[config.mk]
export PLATFORM = asap7
export DESIGN_NAME = sfifo_abt_wr_arb
export DESIGN_NICKNAME = d
export VERILOG_FILES = /design/src/rtl/sfifo_abt_wr_arb.sv
export SDC_FILE = /design/constraint.sdc
export NUM_CORES = 1
export LEC_CHECK = 0
export ABC_AREA = 1
export BUFFER_PORTS_ARGS = -buffer_cell BUFx2_ASAP7_75t_R
export CAP_MARGIN = 25
export CORE_ASPECT_RATIO = 0.8
export CORE_MARGIN = 1.2
export CORE_UTILIZATION = 45
export CORNER = TC
export DETAILED_ROUTE_END_ITERATION = 8
export PLACE_DENSITY = 0.86
export SYNTH_ARGS = -nofsm -noshare
export SYNTH_HDL_FRONTEND = slang
export SYNTH_SLANG_ARGS = --single-unit
[constraint.sdc]
# times in ps, capacitances in fF
create_clock -name clk -period 280 [get_ports clk]
set_clock_uncertainty 15 [all_clocks]
set_input_delay 70 -clock clk [delete_from_list [all_inputs] [get_ports clk]]
set_output_delay 70 -clock clk [all_outputs]
set_load 0.5 [all_outputs]
[src/rtl/sfifo_abt_wr_arb.sv]
// Two-requester write arbiter in front of an abortable FIFO: round-robin packet
// ownership, commit on last beat, rollback on cancel or write-side stall timeout.
module sfifo_abt_wr_arb #(
    parameter int WIDTH = 8,
    parameter int TMO   = 16
) (
    input  logic             clk,
    input  logic             rst_n,
    input  logic             req0,
    input  logic             req1,
    input  logic             vld0,
    input  logic             vld1,
    input  logic [WIDTH-1:0] data0,
    input  logic [WIDTH-1:0] data1,
    input  logic             last0,
    input  logic             last1,
    input  logic             cancel0,
    input  logic             cancel1,
    output logic             gnt0,
    output logic             gnt1,
    output logic             rdy0,
    output logic             rdy1,
    output logic             done0,
    output logic             done1,
    output logic             abt0,
    output logic             abt1,
    input  logic             fifo_full,
    output logic             fifo_wr_en,
    output logic             fifo_eot,
    output logic             fifo_abort,
    output logic [WIDTH-1:0] fifo_data
);

    localparam int CW = $clog2(TMO) + 1;
    localparam logic [CW-1:0] STALL_MAX = CW'(TMO - 1);

    typedef enum logic [1:0] {
        IDLE  = 2'd0,
        XFER  = 2'd1,
        ABORT = 2'd2
    } state_e;

    state_e          state_q;
    logic            sel_q;
    logic            lst_q;
    logic [CW-1:0]   stall_q;
    logic            done0_q;
    logic            done1_q;

    logic            vld_s;
    logic            last_s;
    logic            cancel_s;
    logic            in_xfer;
    logic            owns;
    logic            accept;
    logic            stall;

    assign vld_s    = sel_q ? vld1    : vld0;
    assign last_s   = sel_q ? last1   : last0;
    assign cancel_s = sel_q ? cancel1 : cancel0;
    assign in_xfer  = (state_q == XFER);
    assign owns     = (state_q != IDLE);

    // Cancel wins over a presented beat; a stall is only counted when a beat waits on full.
    assign accept = in_xfer & vld_s & ~fifo_full & ~cancel_s;
    assign stall  = in_xfer & vld_s &  fifo_full & ~cancel_s;

    assign gnt0       = owns & ~sel_q;
    assign gnt1       = owns &  sel_q;
    assign rdy0       = in_xfer & ~sel_q & ~fifo_full;
    assign rdy1       = in_xfer &  sel_q & ~fifo_full;
    assign fifo_wr_en = accept;
    assign fifo_eot   = accept & last_s;
    assign fifo_abort = (state_q == ABORT);
    assign fifo_data  = sel_q ? data1 : data0;
    assign abt0       = fifo_abort & ~sel_q;
    assign abt1       = fifo_abort &  sel_q;
    assign done0      = done0_q;
    assign done1      = done1_q;

    always_ff @(posedge clk or negedge rst_n) begin
        if (!rst_n) begin
            state_q <= IDLE;
            sel_q   <= 1'b0;
            lst_q   <= 1'b1;
            stall_q <= '0;
            done0_q <= 1'b0;
            done1_q <= 1'b0;
        end else begin
            done0_q <= 1'b0;
            done1_q <= 1'b0;
            case (state_q)
                IDLE: begin
                    stall_q <= '0;
                    if (req0 | req1) begin
                        state_q <= XFER;
                        sel_q   <= (req0 & req1) ? ~lst_q : req1;
                    end
                end
                XFER: begin
                    if (cancel_s) begin
                        state_q <= ABORT;
                        stall_q <= '0;
                    end else if (accept) begin
                        stall_q <= '0;
                        if (last_s) begin
                            state_q <= IDLE;
                            lst_q   <= sel_q;
                            done0_q <= ~sel_q;
                            done1_q <= sel_q;
                        end
                    end else if (stall) begin
                        if (stall_q == STALL_MAX) begin
                            state_q <= ABORT;
                            stall_q <= '0;
                        end else begin
                            stall_q <= stall_q + CW'(1);
                        end
                    end
                end
                ABORT: begin
                    lst_q   <= sel_q;
                    stall_q <= '0;
                    state_q <= IDLE;
                end
                default: begin
                    state_q <= IDLE;
                    stall_q <= '0;
                end
            endcase
        end
    end

endmodule

==> results.txt, run 1 <==
The max-capacitance violation count is 0. The number of buffers inserted by port buffering came out at 45. Fill cells in the final layout number roughly 150. The detailed-route wire length is approximately 380 µm. The class of the most critical hold timing path is input port to asynchronous set/reset pin. The flow ran to the end, but the final reports show violations. In this run the count of I/O pins placed on the die edge is 46. The worst setup slack after placement came out at 0.676 ps.

The proportion of layout cells with a drive suffix above 1 came out at between 50% and 60%. The number of global-route vias before repair is 1,275. The clock insertion delay at the later pin of the skew report came out at 40 ps. The post-synth design cell area is around 15 µm². The synthesized netlist devotes 1.10% of its cell area to XOR and XNOR gates. The total number of clock tree sinks came out at 11. The signal on the critical path passes through BUFx6f -> INVx5 -> NAND2x2 -> AOI21x1 -> NAND3x2 -> NOR2x2 -> BUFx3. The maximum number of pins on one net before global-route repair is 13. The vertical die dimension came out at 7.48 µm. Of the available clock period, the critical path in the final layout requires 116%.

The final weighted congestion in routability-driven placement came out at slightly below 0.5. Sequential elements use roughly 29% of the synthesized area. On the final layout, the worst hold slack is 12.1 ps. The main combinational cell family by area after synthesis is simple AND/OR/NAND/NOR gates.

The total via count after detailed routing came out at approximately 1,300. The number of hold violations in the final report was 0. The adder-cell area share of the yosys netlist is 0%.

The transition time at the pin with the least slew margin is 51.6 ps. The number of core rows is 18. The shortest clock period the worst path allows after layout came out at between 300 and 400 ps. The post-synthesis simple-gate area fraction is 40.4%.

The number of H-tree branching levels came out at 1. The half-perimeter wire length after placement came out at 299 µm. The number of max-slew violations in the final report is 0. The maximum operating frequency is a little over 3000 MHz.

The number of setup violations in the final report is 19. The number of unique standard cell types used by synthesis is 27. Among all stages on the critical path, the largest delay is contributed by DFFASRHQNx1_ASAP7_75t_R. The worst voltage drop across the vdd grid came out at 4.67 mV. The required time of the critical path came out at 195 ps. The minimum setup slack in the final design came out at -43.6 ps. The cell sitting at the root of the clock tree is a BUFx2_ASAP7_75t_R. For this run, design rule violations remaining after detail routing come to 0. The critical path endpoint category is an output port. For this run, the detailed router's first-pass iteration total came to 2. The first-pass GRT wire length came out at 570 µm. In this run the critical register-to-register path is launched from sel_q$_DFFE_PN0P_. Summing the areas of all compound-gate instances in the mapped netlist gives 20.6% of the synthesized area. The routed length per placed instance came out at 1.67 µm. The TritonCTS clock tree is done. In this run the tightest slew margin relative to its limit is 83.9%. The post-route antenna net violation count is 0. The die width is 8.75 µm.

For this run, the slowest stage of the critical path takes around 75 ps. The synthesized area per cell is ~0.13 µm². The type of origin of the critical path is a flip-flop. The flip-flop and latch count after synthesis came out at 11. For this run, the number of Yosys warnings is 1. The total overflow reported by the global router came out at 0. The critical path is of the flip-flop to output port type.

The starting density of the core came out at 47.7%. In this run the worst setup path begins at sel_q$_DFFE_PN0P_. The number of nets in the layout is 220. The final reports fail on negative setup slack. The overall die area came out at about 66 µm².

The power per standard cell area is 18,200 mW/mm². The register clock-pin slew on the reported worst setup and hold paths came out at between 15 and 20 ps. The endpoint arrival time on the critical path came out at 239 ps.

Setup repair after global routing could not meet its margin everywhere. The critical-path maximum fanout is 5. The detailed router's first-iteration violation count is 19. The leakage power is 17.2 nW. The maximum count of clock buffers along a single path is 2.

The global router's overall resource usage is 6.77%. Summed over all instances, the cell type with the most area after synthesis is DFFASRHQNx1_ASAP7_75t_R. Relative to the synthesized area, the layout overhead comes to 48.1%. Dividing the detail-routed via count by the number of cells gives about 5.8. The number of clock buffers added by TritonCTS is 3. The final antenna diode count came out at 0. Sorting the synthesized cells by area gives the leading types as DFFASRHQNx1_ASAP7_75t_R 29%, NOR2x2_ASAP7_75t_R 7.0%, NAND2x1_ASAP7_75t_R 6.6%. The share of synthesized area in the top cell type comes to ~29%. The total of hold buffers inserted after clock tree synthesis came out at 0. Summed over all failing endpoints, the final setup total negative slack is -536 ps.

The floorplan step defined a core boundary enclosing a little over 30 µm². The total power draw is just under 400 µW. The synthesized netlist cell count came out at 114.
kinds of logic (layout without fill, tap and decap cells):
group | Yosys count | after routing
AOI/OAI and AO/OA | 28 | 28
xor gates and xnor gates | 1 | 1
buffers and inverters | 21 | 89
DFF | 11 | 11
other | 1 | 11
and+or+nand+nor | 52 | 52
power by group:
group	total [mW]	internal, mW	switching, mW
Clock	0.0293	0.0144	0.0149
Combinational	0.306	0.147	0.158
Sequential	0.0579	0.0487	0.00916
Total	0.393	0.211	0.182
timing repair:
action,4_1_cts,5_1_grt
setup buffers,5,6
cloned,0,1
endpoints found under the setup margin,16,17
pin swaps,1,11
resized for setup,1,12
flip-flops by register name, indices dropped and copies added (netlist names):
signal	cells
stall_q	5
state_q	2
done0	1
done1	1
lst_q	1
sel_q	1
worst max-delay path, delay by kind of cell (launching register included):
kind	cells	cell delay [ps]
AO/OA/AOI/OAI	1	15
buffers and inverters	3	59
flip-flops	1	75
AND/OR/NAND/NOR	3	47
stage by stage:
stage | std cells | util [%] | instance area, µm²
4_1_cts | 221 | 67.8 | 20.6
6_report | 228 | 70.7 | 21.5
3_5_place_dp | 212 | 65.1 | 19.8
2_1_floorplan | 124 | - | 15.0
3_3_place_gp | 212 | 65.1 | 19.8
5_1_grt | 228 | 70.7 | 21.5
cells in the mapped netlist:
master and count:
AND2x2_ASAP7_75t_R 10, AND2x4_ASAP7_75t_R 2, AND3x1_ASAP7_75t_R 5, AND4x1_ASAP7_75t_R 1
AO21x1_ASAP7_75t_R 9, AO22x1_ASAP7_75t_R 1, AOI21x1_ASAP7_75t_R 7, BUFx12f_ASAP7_75t_R 1
BUFx2_ASAP7_75t_R 2, DFFASRHQNx1_ASAP7_75t_R 11, INVx1_ASAP7_75t_R 13, INVx2_ASAP7_75t_R 4
INVx4_ASAP7_75t_R 1, NAND2x1_ASAP7_75t_R 11, NAND2x2_ASAP7_75t_R 4, NAND3x2_ASAP7_75t_R 1
NOR2x1_ASAP7_75t_R 6, NOR2x2_ASAP7_75t_R 7, NOR3x1_ASAP7_75t_R 2, NOR3x2_ASAP7_75t_R 1
OA211x2_ASAP7_75t_R 1, OA21x2_ASAP7_75t_R 2, OAI21x1_ASAP7_75t_R 8, OR2x2_ASAP7_75t_R 1
OR3x1_ASAP7_75t_R 1, TIEHIx1_ASAP7_75t_R 1, XNOR2x2_ASAP7_75t_R 1
metal layers:
layer	routed length (µm)	vias to the layer above	GRT usage, %
M6	0	0	0
M1	-	505	-
M7	0	-	0
M3	193	87	13.9
M5	35	0	3.55
M2	122	685	13.1
M4	28	39	2.50
placed cells by master, fill, tap and decap left out:
| cell | Yosys | layout |
|---|---|---|
| BUFx2_ASAP7_75t_R | 2 | 45 |
| BUFx3_ASAP7_75t_R | 0 | 22 |
| INVx1_ASAP7_75t_R | 13 | 13 |
| DFFASRHQNx1_ASAP7_75t_R | 11 | 11 |
| TIEHIx1_ASAP7_75t_R | 1 | 11 |
| AND2x2_ASAP7_75t_R | 10 | 10 |
| NAND2x1_ASAP7_75t_R | 11 | 10 |
| AO21x1_ASAP7_75t_R | 9 | 9 |
| NOR2x2_ASAP7_75t_R | 7 | 8 |
| OAI21x1_ASAP7_75t_R | 8 | 8 |
| AOI21x1_ASAP7_75t_R | 7 | 7 |
| NOR2x1_ASAP7_75t_R | 6 | 5 |
| NAND2x2_ASAP7_75t_R | 4 | 5 |
| AND3x1_ASAP7_75t_R | 5 | 5 |
| INVx2_ASAP7_75t_R | 4 | 3 |
| BUFx6f_ASAP7_75t_R | 0 | 3 |
| AND2x4_ASAP7_75t_R | 2 | 2 |
| OA21x2_ASAP7_75t_R | 2 | 2 |
| NOR3x1_ASAP7_75t_R | 2 | 2 |
| INVx5_ASAP7_75t_R | 0 | 1 |
| INVx4_ASAP7_75t_R | 1 | 1 |
| OR2x2_ASAP7_75t_R | 1 | 1 |
| NOR3x2_ASAP7_75t_R | 1 | 1 |
| NAND3x2_ASAP7_75t_R | 1 | 1 |
| OA211x2_ASAP7_75t_R | 1 | 1 |
| AO22x1_ASAP7_75t_R | 1 | 1 |
| OR3x1_ASAP7_75t_R | 1 | 1 |
| AND4x1_ASAP7_75t_R | 1 | 1 |
| XNOR2x2_ASAP7_75t_R | 1 | 1 |
| BUFx4f_ASAP7_75t_R | 0 | 1 |
layout make-up:
cell class              instances  area (µm²)  area share, %
repair buffers                 67        5.47           25.4
clock buffers                   4       0.292           1.35
tie cells                      11       0.481           2.23
inverters                      18       0.933           4.33
multi-input cells              81        9.14           42.5
well taps                      36        1.05           4.87
flip-flops and latches         11        4.17           19.4
path summary, 6_finish.rpt:
check,slack (ps),endpoint,cells past startpoint
setup / recovery,-44,fifo_eot,7
hold / removal,12,stall_q[4]$_DFFE_PN0P_,1
setup reg to reg,-3,stall_q[0]$_DFFE_PN0P_,8
hold reg to reg,48,stall_q[4]$_DFFE_PN0P_,1
max in group asynchronous,202,lst_q$_DFFE_PN1P_,1
min in group clk,32,done1$_DFF_PN0_,2
(Power assumes the default switching activity.)
==> inputs of run 2 (changes only) <==
--- a/config.mk
+++ b/config.mk
@@ -8,7 +8,6 @@
 export ABC_AREA = 1
 export BUFFER_PORTS_ARGS = -buffer_cell BUFx2_ASAP7_75t_R
 export CAP_MARGIN = 25
-export CORE_ASPECT_RATIO = 0.8
 export CORE_MARGIN = 1.2
 export CORE_UTILIZATION = 45
 export CORNER = TC
==> run 2 against run 1 <==
The run still ends with negative setup slack unresolved. Critical path depth down 2. Global-route usage hardly changed. Maximum frequency grew 1.3%. Worst hold slack got worse by 1.7 ps. Clock-buffer cell count is the same. Die area down 0.26%. Cell count is 0.44% higher. Via count is 5.9% lower. Critical endpoint is now fifo_data[3]. Highest routed layer unchanged.
==> results.txt, run 2 (synthesis gave the netlist of run 1 again) <==
The combinational share of power came out at 77.4% (-0.4 points). The vertical die dimension came out at 8.08 µm (+8.0%). The routed length on M3 is 163 µm (-16%).

The cell type of the slowest stage on the worst timing path is DFFASRHQNx1_ASAP7_75t_R. The clock network power share is 7.8% (+0.3 points). The total overflow reported by the global router is 0 (unchanged). The switching part of the total is 45.5% (-0.88 points). The worst voltage drop across the vdd grid was 12.4 mV (+160%). The worst setup slack after placement came out at 1.38 ps (+0.700 ps). The worst setup path is captured at an output port. The half-perimeter wire length after placement was 288 µm (-3.7%).

Setup repair after global routing could not meet its margin everywhere. The routed length on M4 is 26 µm (-7.1%). The number of buffers inserted by port buffering came out at 45 (unchanged). The number of flip-flops under the largest register name came out at 5 (unchanged). The ratio of final minimum period to clock period is 114% (-1.4 points). The total number of clock tree sinks came out at 11 (unchanged).

The boundary pin count is 46 (unchanged). The number of hold violations in the final report came out at 0 (unchanged). The power per standard cell area came out at 18,200 mW/mm² (-0.50%). The starting density of the core is 47.9% (+0.18 points). The post-synthesis to final-layout area growth is 46.5%. The cell count along the critical path was 5 (-2). The max-capacitance violation count came out at 0 (unchanged).

The die width came out at 8.08 µm (-7.7%). The number of vias per cell came out at 5.41 (-6.3%). The worst setup path is of the flip-flop to output port kind. TritonCTS built the clock tree.

The leakage power came to 16.5 nW (-4.3%). The critical path goes through BUFx6f -> BUFx6f -> AND2x2 -> AO21x1 -> BUFx2. The maximum count of clock buffers along a single path is 2 (unchanged). Leaving out fill and tap cells, the most frequent cell in the layout is BUFx2_ASAP7_75t_R. The worst hold path belongs to the class input port to asynchronous set/reset pin.

The largest registers in the layout are stall_q (5), state_q (2). The number of nets in the layout came out at 217 (-1.4%). The detailed-route wire length is 337 µm (-11%). The total via count after detailed routing came out at 1,238 (-5.9%). The cell area after placement was 19.9 µm² (+0.59%). The number of global-route vias before repair was 1,320 (+3.5%). The sequential fraction of design power was 14.7% (about the same).

The final weighted congestion in routability-driven placement came out at 0.512 (+6.4%). The headroom to the max-slew limit came out at 84.4% (+0.53 points). The number of buffers and inverters on the critical path came out at 3 (unchanged). In the layout the commonest cells are 46 x BUFx2_ASAP7_75t_R, 18 x BUFx3_ASAP7_75t_R, 13 x INVx1_ASAP7_75t_R. The internal cell power is 211 µW (about the same). The kind of cell adding the most delay to the critical path is flip-flops. The post-route antenna net violation count is 0 (unchanged). The first-pass GRT wire length is 577 µm (+1.2%). The flow ran to the end, but the final reports show violations. The transition time at the pin with the least slew margin is 49.9 ps (-1.71 ps). The number of H-tree branching levels is 1 (unchanged). Ranked by flip-flop count, first place goes to stall_q. The critical-path maximum fanout is 10 (+5). The routed length per placed instance came to 1.47 µm (-12%). The final antenna diode count is 0 (unchanged). The master cell of the clock root buffer is BUFx2_ASAP7_75t_R. The overall die area was 65.3 µm² (-0.26%). The number of max-slew violations in the final report came out at 0 (unchanged).

The register clock-pin slew on the reported worst setup and hold paths is 22 ps (+2 ps). The worst reg-to-reg path cell count is 8 (unchanged). The clock buffer count from CTS came out at 3 (unchanged).

The number of remaining DRC errors was 0 (unchanged). The global router's overall resource usage was 6.78% (+0.011 points). The maximum single-stage delay on the critical path is 74 ps (about the same).

The switching power summed over all nets was 176 µW (-3.5%). The number of core rows came out at 20 (+2). The total of hold buffers inserted after clock tree synthesis came out at 0 (unchanged). The count of TritonRoute iterations in the first routing pass is 3 (+1). The minimum setup slack in the final design was -39.5 ps (+4.05 ps). The proportion of layout cells with a drive suffix above 1 came out at 55.0% (-1.2 points). The core area came out at 30.3 µm² (-0.38%).

The maximum operating frequency came out at 3130 MHz (+1.3%). The maximum number of pins on one net before global-route repair is 14 (+1). The M2 routed wirelength after detailed routing came out at 116 µm (-4.9%). The shortest clock period the worst path allows after layout came out at 320 ps (-4.05 ps). The required time of the critical path came out at 195 ps (about the same).

The clock insertion delay at the later pin of the skew report is 40 ps (about the same). The endpoint arrival time on the critical path is 235 ps (-4 ps). Among the stages of the critical path, the cell type that occurs most often is BUFx6f_ASAP7_75t_R. The type of origin of the critical path is a flip-flop. The number of setup violations in the final report is 16 (-3). The uppermost metal layer occupied by signal nets is M5. The detailed router's first-iteration violation count is 25 (+6). The final reports fail on negative setup slack.

The final instance area came out at 21.3 µm² (-1.1%).
run 2: changes by cell type in the layout (fill, tap and decap cells not counted), sizes merged:
cell	delta
BUF	-3
run 2: layout make-up:
type / instances / area, µm²
Tap cell: 40 / 1.17
Inverter: 18 / 0.889
Clock buffer: 4 / 0.292
Sequential cell: 11 / 4.17
Tie cell: 11 / 0.481
Timing Repair Buffer: 64 / 5.22
Multi-Input combinational cell: 81 / 9.08
Fill cell: 151 / 9.03
run 2: power groups by stage:
stage / Combinational (mW) / Sequential (mW) / Clock (mW)
after detailed placement: 0.260 / 0.0608 / 0
after global routing: 0.315 / 0.0577 / 0.0327
after floorplan: 0.191 / 0.0631 / 0
after global placement: 0.256 / 0.0606 / 0
after CTS: 0.289 / 0.0568 / 0.0307
final: 0.299 / 0.0570 / 0.0304
run 2: path summary, 6_finish.rpt:
kind                                             start                     end  slack [ps]
worst min-delay path                             rst_n  stall_q[4]$_DFFE_PN0P_          10
worst max-delay path                 sel_q$_DFFE_PN0P_            fifo_data[3]         -40
max in group asynchronous                        rst_n       lst_q$_DFFE_PN1P_         204
worst max register to register       sel_q$_DFFE_PN0P_  stall_q[4]$_DFFE_PN0P_           4
worst min register to register  stall_q[4]$_DFFE_PN0P_  stall_q[4]$_DFFE_PN0P_          48
min in group clk                                 last1         done1$_DFF_PN0_          32
run 2: worst reg2reg max path: stages (launching register included):
cell	delay, ps
DFFASRHQNx1_ASAP7_75t_R	74
BUFx6f_ASAP7_75t_R	31
AND2x4_ASAP7_75t_R	21
OAI21x1_ASAP7_75t_R	22
BUFx3_ASAP7_75t_R	25
OAI21x1_ASAP7_75t_R	18
INVx2_ASAP7_75t_R	18
OAI21x1_ASAP7_75t_R	23
NOR2x2_ASAP7_75t_R	13
run 2: metrics by stage:
step	utilization [%]	hold WS (ps)	std cells	TNS [ps]	power, mW
final	70.2	10.4	229	-493	0.387
after global routing	70.2	8.79	229	-680	0.405
after CTS	69.3	10.8	226	-508	0.376
after detailed placement	65.8	48.6	216	0	0.320
after global placement	65.8	46.7	216	0	0.316
after floorplan	-	28.3	124	0	0.254
run 2: metal layers:
layer,vias up,GRT usage [%]
M5,0,3.49
M7,-,0
M1,498,-
M4,38,2.85
M6,0,0
M3,80,14.0
M2,622,12.7
run 2: timing repair:
item	CTS	global route
resized for setup	3	1
pin swaps	4	9
endpoints found under the setup margin	16	17
gates cloned	0	0
setup buffers	6	4
